<file path="config.mk">
export PLATFORM = ihp-sg13g2
export DESIGN_NAME = timer_dev
export DESIGN_NICKNAME = d
export VERILOG_FILES = /design/src/rtl/timer_dev.sv
export SDC_FILE = /design/constraint.sdc
export NUM_CORES = 1
export LEC_CHECK = 0
export ABC_AREA = 1
export BUFFER_PORTS_ARGS = -buffer_cell sg13g2_buf_2
export CAP_MARGIN = 20
export CORE_MARGIN = 20
export CORE_UTILIZATION = 31
export CTS_BUF_LIST = sg13g2_buf_16
export CTS_CLUSTER_SIZE = 4
export DETAILED_ROUTE_END_ITERATION = 7
export HOLD_SLACK_MARGIN = 0.12
export PLACE_DENSITY = 0.53
export SYNTH_ARGS = -nofsm -noshare
export SYNTH_HDL_FRONTEND = slang
export SYNTH_SLANG_ARGS = --single-unit
</file>
<file path="constraint.sdc">
create_clock -name clk -period 1.03 [get_ports clk]
set_input_delay 0.0515 -clock clk [delete_from_list [all_inputs] [get_ports clk]]
set_output_delay 0.0515 -clock clk [all_outputs]
set_load 0.01 [all_outputs]
</file>
<file path="src/rtl/timer_dev.sv">
`default_nettype none
// ============================================================================
// Module   : timer_dev
// Purpose  : Memory-mapped countdown timer and CPU interrupt source.
//            CTRL (addr 0) holds EN/MODE/IM, PRESET (addr 1) is the reload
//            value, COUNT (addr 2) is the read-only live counter. On expiry a
//            pending flag is set and, when IM=1, drives the registered irq.
// Revision : 1.0 - initial release
// Macro    : TIMER_AUTORELOAD_EN - when defined, MODE=01 reloads PRESET after
//            each expiry and irq is a one-cycle pulse. When undefined, every
//            MODE value behaves as one-shot (MODE bits still store/read back).
// Ports    :
//   clk     in   1  system clock, all state updates on posedge
//   reset   in   1  synchronous active-high reset
//   addr    in   2  word select (bus address [3:2])
//   we      in   1  write strobe
//   din     in  32  write data
//   intack  in   1  interrupt acknowledge, clears pending
//   dout    out 32  combinational read data
//   irq     out  1  registered interrupt request
// ============================================================================
module timer_dev #(
  parameter logic [31:0] PRESET_RST = 32'h0000_0000
) (
  input  logic        clk,
  input  logic        reset,
  input  logic [1:0]  addr,
  input  logic        we,
  input  logic [31:0] din,
  input  logic        intack,
  output logic [31:0] dout,
  output logic        irq
);

  localparam logic [1:0] S_IDLE   = 2'd0;
  localparam logic [1:0] S_LOAD   = 2'd1;
  localparam logic [1:0] S_CNT    = 2'd2;
  localparam logic [1:0] S_INT    = 2'd3;

  localparam logic [1:0] A_CTRL   = 2'd0;
  localparam logic [1:0] A_PRESET = 2'd1;
  localparam logic [1:0] A_COUNT  = 2'd2;

  logic [1:0]  state_q,   state_d;
  logic [3:0]  ctrl_q,    ctrl_d;
  logic [31:0] preset_q,  preset_d;
  logic [31:0] count_q,   count_d;
  logic        pending_q, pending_d;
  logic        irq_q,     irq_d;

  // FSM action strobes
  logic w_load;
  logic w_dec;
  logic w_expire;
  logic w_en_clr;
  logic w_reload_clr;

  logic w_ctrl_wr;
  logic w_preset_wr;

  // --------------------------------------------------------------------------
  // State register
  // --------------------------------------------------------------------------
  always_ff @(posedge clk) begin
    if (reset) begin
      state_q   <= S_IDLE;
      ctrl_q    <= 4'd0;
      preset_q  <= PRESET_RST;
      count_q   <= 32'd0;
      pending_q <= 1'b0;
      irq_q     <= 1'b0;
    end else begin
      state_q   <= state_d;
      ctrl_q    <= ctrl_d;
      preset_q  <= preset_d;
      count_q   <= count_d;
      pending_q <= pending_d;
      irq_q     <= irq_d;
    end
  end

  // --------------------------------------------------------------------------
  // Next-state logic
  // --------------------------------------------------------------------------
  always_comb begin
    state_d      = state_q;
    w_load       = 1'b0;
    w_dec        = 1'b0;
    w_expire     = 1'b0;
    w_en_clr     = 1'b0;
    w_reload_clr = 1'b0;
    case (state_q)
      S_IDLE: begin
        if (ctrl_q[0]) state_d = S_LOAD;
      end
      S_LOAD: begin
        w_load  = 1'b1;
        state_d = S_CNT;
      end
      S_CNT: begin
        if (!ctrl_q[0]) begin
          state_d = S_IDLE;
        end else if (count_q > 32'd1) begin
          w_dec = 1'b1;
        end else begin
          // Also reached with COUNT=0 when PRESET was 0
          w_expire = 1'b1;
          state_d  = S_INT;
        end
      end
      S_INT: begin
`ifdef TIMER_AUTORELOAD_EN
        if (ctrl_q[2:1] == 2'b01) begin
          w_reload_clr = 1'b1;
          state_d      = S_LOAD;
        end else begin
          w_en_clr = 1'b1;
          state_d  = S_IDLE;
        end
`else
        w_en_clr = 1'b1;
        state_d  = S_IDLE;
`endif
      end
      default: state_d = S_IDLE;
    endcase
  end

  // --------------------------------------------------------------------------
  // Datapath / output logic
  // --------------------------------------------------------------------------
  always_comb begin
    w_ctrl_wr   = we && (addr == A_CTRL);
    w_preset_wr = we && (addr == A_PRESET);

    // CPU write overrides the FSM's EN clear on the same edge
    ctrl_d = ctrl_q;
    if (w_en_clr)  ctrl_d[0] = 1'b0;
    if (w_ctrl_wr) ctrl_d    = din[3:0];

    // COUNT only picks up a new PRESET at LOAD
    preset_d = w_preset_wr ? din : preset_q;

    count_d = count_q;
    if (w_load)        count_d = preset_q;
    else if (w_dec)    count_d = count_q - 32'd1;
    else if (w_expire) count_d = 32'd0;

    // Expiry wins over any clear source on the same edge
    pending_d = pending_q;
    if (intack || w_ctrl_wr || w_reload_clr) pending_d = 1'b0;
    if (w_expire)                            pending_d = 1'b1;

    irq_d = pending_d & ctrl_q[3];

    case (addr)
      A_CTRL:   dout = {28'd0, ctrl_q};
      A_PRESET: dout = preset_q;
      A_COUNT:  dout = count_q;
      default:  dout = 32'd0;
    endcase
  end

  assign irq = irq_q;

endmodule
`default_nettype wire

</file>
==> impl_metrics.env, run 1 <==
export IMPL_routed_wl_metal3_um=7860
export IMPL_clk_pin_slew_ns=0.03
export IMPL_gp_congestion=0.513
export IMPL_drtIter0Drc=176
export IMPL_place_area_um2=9430
export IMPL_slew_headroom=0.910
export IMPL_core_um2=23400
export IMPL_synth_top_area_share=0.474
export IMPL_die_w_um=195
export IMPL_routedWlPerCell_um=21.9
export IMPL_synth_avg_cell_area_um2=13.6
export IMPL_synth_distinct_cells=24
export IMPL_gr_total_overflow=0
export IMPL_dp_hpwl_um=14200
export IMPL_cap_violations=0
export IMPL_synthCells=546
export IMPL_area_delta_synth_final_pct=50.5
export IMPL_antenna_cells=0
export IMPL_postLayoutCellArea_um2=11200
export IMPL_metal4WireLength_um=303
export IMPL_drv_fanout=1
export IMPL_critPathKind="register to register"
export IMPL_synth_area_top_cells="dfrbpq_1 47%, nand2_1 11%, o21ai_1 8.3%"
export IMPL_grt_max_degree=17
export IMPL_required_ns=1.13
export IMPL_wl_metal2_um=10400
export IMPL_final_nets=874
export IMPL_fin_crit_ns=1.14
export IMPL_holdWs_ns=0.136
export IMPL_vdd_drop_max_uv=31000
export IMPL_grt_pass1_vias=4538
export IMPL_cp_arrival_ns=1.24
export IMPL_syn_cell_area_um2=7450
export IMPL_leakage_uw=0.819
export IMPL_ios=71
export IMPL_taps=0
export IMPL_start_util=0.319
export IMPL_crit_path_start_kind="register"
export IMPL_wl_um=18600
export IMPL_hold_viol_final=0
export IMPL_root_buffer="buf_16"
export IMPL_yosys_warnings=1
export IMPL_fp_dieArea_um2=38000
export IMPL_power_density_nw_per_um2=716
export IMPL_grt_setup_unrepaired="true"
export IMPL_antenna_found_initial=0
export IMPL_status="finished, violations left"
export IMPL_drc=0
export IMPL_end_kind="register"
export IMPL_cts_path_max_buffers=2
export IMPL_vias=4292
export IMPL_tritoncts="built"
export IMPL_finalMaxSlewViolations=0
export IMPL_skew_ns=0.00873
export IMPL_fp_dieH_um=195
export IMPL_clock_sinks=72
export IMPL_tightest_slew_ns=0.225
export IMPL_synth_top_cell_by_area="dfrbpq_1"
export IMPL_synth_seq_cells=72
export IMPL_grt_pass1_wl_um=28900
export IMPL_drtPass1Iterations=4
export IMPL_tns_ns=-2.77
export IMPL_worst_path_max_fanout=5
export IMPL_violations="max-fanout violations, negative setup slack"
export IMPL_synth_common_cells="111 x nand2_1, 79 x inv_1, 72 x dfrbpq_1"
export IMPL_fmax_ghz=0.878
export IMPL_cts_max_level=4
export IMPL_drive_gt1_frac=0.243
export IMPL_setup_violations_final=34
export IMPL_rows=40
export IMPL_avgViaCountPerCell=5.06
export IMPL_holdCritPathClass="primary input to register"
export IMPL_synth_seq_area_share=0.474
export IMPL_synthFlopType="dfrbpq_1"
export IMPL_yosysMostFrequentCell="nand2_1"
export IMPL_grtUsageTotal=0.0662
export IMPL_worst_slack_ns=-0.109
export IMPL_ant_nets=0
export IMPL_cts_buffers_inserted=17
export IMPL_fin_crit_sh=1.11
export IMPL_portBuffers=70
export IMPL_clk_latency_ns=0.22
==> final timing paths <==
kind,slack (ns),to,from,cells past startpoint
setup / recovery,-0.11,count_q[17]$_SDFFE_PP0P_,count_q[23]$_SDFFE_PP0P_,10
hold / removal,0.14,count_q[27]$_SDFFE_PP0P_,reset,3
hold reg to reg,0.28,ctrl_q[1]$_SDFFE_PP0P_,ctrl_q[1]$_SDFFE_PP0P_,2
setup reg to reg,-0.11,count_q[17]$_SDFFE_PP0P_,count_q[23]$_SDFFE_PP0P_,10
==> flip-flops by register name (all words and copies together) (netlist names) <==
signal and count:
count_q 32, irq 1, ctrl_q 4, pending_q 1, preset_q 32, state_q 2
==> placed cells by master, fill, tap and decap left out, types with 2 or more instances in the layout <==
cell type,Yosys,layout
nor4_2,0,2
buf_8,0,8
dfrbpq_1,72,64
inv_1,79,94
buf_2,0,89
a22oi_1,33,33
dfrbpq_2,0,8
a21oi_1,63,48
nor3_1,6,3
a21oi_2,3,18
tiehi,1,72
buf_4,3,11
o21ai_1,68,68
dlygate4sd3_1,0,34
nand2b_1,7,7
buf_16,0,17
nor3_2,1,4
nand2_2,6,29
buf_1,26,87
nand4_1,2,2
nor2_1,25,11
xnor2_1,13,13
nor2_2,3,17
nand2_1,111,88
nand3_1,16,16
nor2b_1,3,2
==> what timing repair did <==
action | CTS | global route
endpoints found under the hold margin | 37 | 0
endpoints found under the setup margin | 35 | 37
hold buffers | 34 | 0
resized for setup | 34 | 33
setup buffers | 10 | 2
pin swaps | 15 | 11
==> per-stage QoR <==
| stage | setup slack (ns) | total power [uW] | instances | utilization |
|---|---|---|---|---|
| after floorplan | -0.109 | 4230 | 617 | - |
| after global placement | -0.209 | 4450 | 775 | 0.404 |
| final | -0.109 | 8020 | 849 | 0.480 |
| after detailed placement | -0.232 | 4460 | 775 | 0.404 |
| after global routing | -0.185 | 8290 | 849 | 0.480 |
| after CTS | -0.106 | 8080 | 849 | 0.474 |
==> cell families after synthesis <==
family	count (synthesis)	synth area share
buf+inv	109	0.0899
simple gates	183	0.195
xor+xnor	14	0.0273
flops	72	0.474
compound gates	167	0.214
other cells	1	0.000975
==> layout make-up <==
| class | instances | area, um^2 |
|---|---|---|
| Fill cell | 1476 | 12200 |
| Sequential cell | 72 | 3540 |
| Multi-Input combinational cell | 364 | 3510 |
| Timing Repair Buffer | 229 | 2340 |
| Clock buffer | 17 | 771 |
| Tie cell | 72 | 523 |
| Inverter | 80 | 441 |
| Clock inverter | 15 | 81.6 |
==> layer usage <==
layer   up-vias  track usage  share of wire
Metal1     2369            -              -
Metal2     1873        0.166           0.56
Metal3       50        0.105           0.42
Metal4        0     0.000580          0.016
Metal5        -            0              0
==> power by group <==
| group | switching (uW) | internal [uW] | total [uW] |
|---|---|---|---|
| Clock | 1050 | 2420 | 3470 |
| Combinational | 333 | 288 | 621 |
| Sequential | 40.4 | 3890 | 3930 |
==> critical path: stages, from the launching register on <==
cell	delay, ns
dfrbpq_2	0.18
nor3_2	0.14
nand2_2	0.08
nor2_2	0.07
nand3_1	0.11
nor2_2	0.09
nor2_2	0.06
buf_8	0.09
buf_2	0.09
nand2_1	0.05
a21oi_1	0.06
Power figures use the tool's default switching activity.
==> inputs of run 2 (changes only) <==
- CORE_ASPECT_RATIO: unset -> 0.8
==> impl_metrics.env, run 2 (synthesis results as in run 1) <==
export IMPL_postLayoutCellArea_um2=11400
export IMPL_antenna_cells=0
export IMPL_start_util=0.326
export IMPL_cp_arrival_ns=1.21
export IMPL_routedWlPerCell_um=21.7
export IMPL_vias=4330
export IMPL_avgViaCountPerCell=5.02
export IMPL_grt_max_degree=17
export IMPL_slew_headroom=0.888
export IMPL_fmax_ghz=0.890
export IMPL_final_nets=894
export IMPL_tritoncts="built"
export IMPL_ios=71
export IMPL_tightest_slew_ns=0.282
export IMPL_portBuffers=70
export IMPL_clock_sinks=72
export IMPL_drv_fanout=1
export IMPL_gr_total_overflow=0
export IMPL_violations="max-fanout violations, negative setup slack"
export IMPL_skew_ns=0.00474
export IMPL_cap_violations=0
export IMPL_ant_nets=0
export IMPL_drtIter0Drc=160
export IMPL_min_path_cells=3
export IMPL_mostFrequentLayoutCell="buf_1"
export IMPL_critPathKind="register to register"
export IMPL_rr_endpoint="count_q[31]$_SDFFE_PP0P_"
export IMPL_drtPass1Iterations=4
export IMPL_hold_end="ctrl_q[3]$_SDFFE_PP0P_"
export IMPL_worstPathCellList="nor2_2, nand2_2, nor2_2, nand2_2, nor2_1, nand3_1, buf_1, nand3_1, a21oi_1"
export IMPL_wl_um=18700
export IMPL_rrSetupSlack_ns=-0.09
export IMPL_routed_wl_metal3_um=8470
export IMPL_die_w_um=213
export IMPL_drc=0
export IMPL_worst_path_max_fanout=4
export IMPL_clk_pin_slew_ns=0.02
export IMPL_fp_dieH_um=179
export IMPL_power_total_uw=7980
export IMPL_leakage_uw=0.784
export IMPL_reg2reg_depth=9
export IMPL_grt_pass1_wl_um=29300
export IMPL_place_area_um2=9440
export IMPL_worst_path_max_delay_cell="dfrbpq_2"
export IMPL_clk_latency_ns=0.22
export IMPL_area_delta_synth_final_pct=53.3
export IMPL_grtUsageTotal=0.0676
export IMPL_cts_buffers_inserted=17
export IMPL_hold_viol_final=0
export IMPL_utilization=0.499
export IMPL_drive_gt1_frac=0.255
export IMPL_fin_crit_ns=1.12
export IMPL_worst_slack_ns=-0.0940
export IMPL_rows=35
export IMPL_wl_metal2_um=9820
export IMPL_taps=0
export IMPL_power_density_nw_per_um2=699
export IMPL_worstHoldStart="we"
export IMPL_grt_pass1_vias=4540
export IMPL_gp_congestion=0.490
export IMPL_status="finished, violations left"
export IMPL_vdd_drop_max_uv=17300
export IMPL_holdCritPathClass="primary input to register"
export IMPL_finalMaxSlewViolations=0
export IMPL_fin_cells=862
export IMPL_cts_path_max_buffers=2
export IMPL_reg2reg_from="count_q[0]$_SDFFE_PP0P_"
export IMPL_fin_crit_sh=1.09
export IMPL_cts_max_level=4
export IMPL_required_ns=1.12
export IMPL_reg_top3="count_q: 32 flops, preset_q: 32 flops, ctrl_q: 4 flops"
export IMPL_dp_hpwl_um=13900
export IMPL_fp_dieArea_um2=38100
export IMPL_layout_common_cells="104 x buf_1, 90 x buf_2, 87 x inv_1"
export IMPL_setup_violations_final=34
export IMPL_antenna_found_initial=0
export IMPL_cp_slowest_stage_delay_ns=0.18
export IMPL_end_kind="register"
export IMPL_root_buffer="buf_16"
export IMPL_metal4WireLength_um=411
export IMPL_crit_path_start_kind="register"
export IMPL_core_um2=22900
export IMPL_grt_setup_unrepaired="true"
export IMPL_place_inst=775
==> run 2: metrics by stage <==
stage	setup TNS [ns]	setup slack, ns	hold WS (ns)
6_report	-1.88	-0.0940	0.136
5_1_grt	-4.58	-0.170	0.125
4_1_cts	-1.56	-0.0691	0.122
3_5_place_dp	-4.67	-0.164	0.217
3_3_place_gp	-3.18	-0.142	0.216
2_1_floorplan	-0.789	-0.109	0.151
==> run 2: report_power, final <==
part           switching (uW)  total [uW]  internal (uW)
registers                40.5        3930           3890
clock network             990        3390           2400
logic                     349         658            309
==> run 2: repair_timing <==
action,CTS,global route
hold endpoints to repair,38,0
gates resized for setup,57,27
setup buffers,17,11
hold buffers,36,0
pin swaps,15,19
setup endpoints to repair,36,43
==> run 2: worst max-delay path: cells and delay by family, from the launching register on <==
kind,cells,cell delay [ns]
AO/OA/AOI/OAI,1,0.06
AND/OR/NAND/NOR,7,0.66
buffers and inverters,1,0.10
flip-flops,1,0.18
==> run 2: layer usage <==
| metal | track usage | part of all wire |
|---|---|---|
| Metal5 | 0 | 0 |
| Metal4 | 0.00119 | 0.022 |
| Metal3 | 0.113 | 0.45 |
| Metal2 | 0.163 | 0.53 |
==> run 2: worst max-delay path by stage <==
stage	startpoint	endpoint
3_5_place_dp	count_q[10]$_SDFFE_PP0P_	count_q[24]$_SDFFE_PP0P_
3_3_place_gp	ctrl_q[0]$_SDFFE_PP0P_	count_q[30]$_SDFFE_PP0P_
6_report	count_q[0]$_SDFFE_PP0P_	count_q[31]$_SDFFE_PP0P_
5_1_grt	count_q[10]$_SDFFE_PP0P_	count_q[18]$_SDFFE_PP0P_
4_1_cts	count_q[1]$_SDFFE_PP0P_	count_q[19]$_SDFFE_PP0P_
2_1_floorplan	count_q[1]$_SDFFE_PP0P_	count_q[22]$_SDFFE_PP0P_
==> run 2: cell type report <==
type	instances	area (um^2)
clock buffer	17	771
clock inverter	8	43.5
fill	1391	11400
inverter	80	441
multi-input combinational	364	3580
sequential	72	3530
tie	72	523
timing repair buffer	249	2530
==> inputs of run 3 (changes only) <==
- RECOVER_POWER: unset -> 50
==> impl_metrics.env, run 3 (synthesis results as in run 1) <==
export IMPL_status="finished, violations left"
export IMPL_violations="max-fanout violations, negative setup slack"
export IMPL_min_path_cells=3
export IMPL_postLayoutCellArea_um2=11300
export IMPL_drive_gt1_frac=0.224
export IMPL_cp_arrival_ns=1.22
export IMPL_fin_crit_sh=1.09
export IMPL_clk_pin_slew_ns=0.02
export IMPL_ant_nets=0
export IMPL_fp_dieArea_um2=38100
export IMPL_drc=0
export IMPL_worstHoldStart="we"
export IMPL_drtPass1Iterations=4
export IMPL_root_buffer="buf_16"
export IMPL_reg_top3="count_q: 32 flops, preset_q: 32 flops, ctrl_q: 4 flops"
export IMPL_antenna_cells=0
export IMPL_clock_sinks=72
export IMPL_reg2reg_from="count_q[0]$_SDFFE_PP0P_"
export IMPL_ios=71
export IMPL_clk_latency_ns=0.22
export IMPL_routed_wl_metal3_um=8460
export IMPL_crit_path_start_kind="register"
export IMPL_drtIter0Drc=155
export IMPL_slew_headroom=0.888
export IMPL_rows=35
export IMPL_wl_um=18700
export IMPL_final_nets=894
export IMPL_routedWlPerCell_um=21.7
export IMPL_cts_path_max_buffers=2
export IMPL_layout_common_cells="131 x buf_1, 87 x inv_1, 77 x nand2_1"
export IMPL_gr_total_overflow=0
export IMPL_metal4WireLength_um=418
export IMPL_worst_path_max_delay_cell="dfrbpq_2"
export IMPL_fmax_ghz=0.888
export IMPL_critPathKind="register to register"
export IMPL_portBuffers=70
export IMPL_tightest_slew_ns=0.282
export IMPL_grt_pass1_wl_um=29300
export IMPL_avgViaCountPerCell=5.04
export IMPL_antenna_found_initial=0
export IMPL_die_w_um=213
export IMPL_cap_violations=0
export IMPL_power_density_nw_per_um2=702
export IMPL_cp_slowest_stage_delay_ns=0.18
export IMPL_grt_pass1_vias=4540
export IMPL_mostFrequentLayoutCell="buf_1"
export IMPL_dp_hpwl_um=13900
export IMPL_worst_slack_ns=-0.0965
export IMPL_drv_fanout=1
export IMPL_tns_ns=-1.92
export IMPL_taps=0
export IMPL_required_ns=1.12
export IMPL_end_kind="register"
export IMPL_cts_buffers_inserted=17
export IMPL_vias=4341
export IMPL_place_area_um2=9440
export IMPL_tritoncts="built"
export IMPL_final_fill_count=1402
export IMPL_reg2reg_depth=9
export IMPL_wl_metal2_um=9860
export IMPL_grt_max_degree=17
export IMPL_vdd_drop_max_uv=17300
export IMPL_cts_max_level=4
export IMPL_place_ws_ns=-0.164
export IMPL_hold_viol_final=0
export IMPL_fin_crit_ns=1.13
export IMPL_holdCritPathClass="primary input to register"
export IMPL_finalMaxSlewViolations=0
export IMPL_core_um2=22900
export IMPL_area_delta_synth_final_pct=52.3
export IMPL_gp_congestion=0.490
export IMPL_start_util=0.326
export IMPL_fp_dieH_um=179
export IMPL_utilization=0.496
export IMPL_grtUsageTotal=0.0676
export IMPL_grt_setup_unrepaired="true"
export IMPL_worst_path_max_fanout=4
export IMPL_crit_start="count_q[0]$_SDFFE_PP0P_"
export IMPL_skew_ns=0.00464
export IMPL_leakage_uw=0.784
export IMPL_setup_violations_final=34
export IMPL_worstPathCellList="nor2_2, nand2_2, nor2_2, nand2_2, nor2_1, nand3_1, buf_1, nand3_1, a21oi_1"
run 3: area by class of cell:
type | count | area (um^2) | share of cell area
clock buffers | 17 | 771 | 0.0680
clock inverters | 8 | 43.5 | 0.00384
inverters | 80 | 441 | 0.0389
multi-input cells | 364 | 3580 | 0.316
flip-flops and latches | 72 | 3530 | 0.312
tie cells | 72 | 523 | 0.0461
repair buffers | 249 | 2450 | 0.216
run 3: timing repair:
action	4_1_cts	5_1_grt
pin swaps	15	19
endpoints found under the hold margin	38	0
setup endpoints to repair	36	43
hold buffers	36	0
setup buffers	17	11
gates resized for setup	57	27
run 3: power by group:
group	switching [uW]	total, uW	internal, uW
registers	40.6	3930	3890
logic	349	649	300
clock network	988	3390	2400
run 3: routing by layer:
metal / up-vias / GRT usage / share of wire
Metal5: - / 0 / 0
Metal4: 0 / 0.00119 / 0.022
Metal3: 83 / 0.113 / 0.45
Metal2: 1851 / 0.163 / 0.53
Metal1: 2407 / - / -
run 3: path summary, 6_finish.rpt:
| kind | endpoint | slack, ns |
|---|---|---|
| hold / removal | ctrl_q[3]$_SDFFE_PP0P_ | 0.14 |
| hold reg to reg | ctrl_q[2]$_SDFFE_PP0P_ | 0.29 |
| setup / recovery | count_q[31]$_SDFFE_PP0P_ | -0.1 |
| setup reg to reg | count_q[31]$_SDFFE_PP0P_ | -0.1 |
run 3: through the flow:
stage                     cells  total power [uW]  hold WS [ns]
final                       862              7970         0.135
after global routing        862              8250         0.126
after CTS                   852              8020         0.122
after detailed placement    775              4470         0.217
after global placement      774              4460         0.216
after floorplan             617              4230         0.151
run 3: worst max-delay path: cells and delay by family, from the launching register on:
family / cells / cell delay [ns]
AO/OA/AOI/OAI: 1 / 0.06
AND/OR/NAND/NOR: 7 / 0.66
buffers and inverters: 1 / 0.10
flip-flops: 1 / 0.18
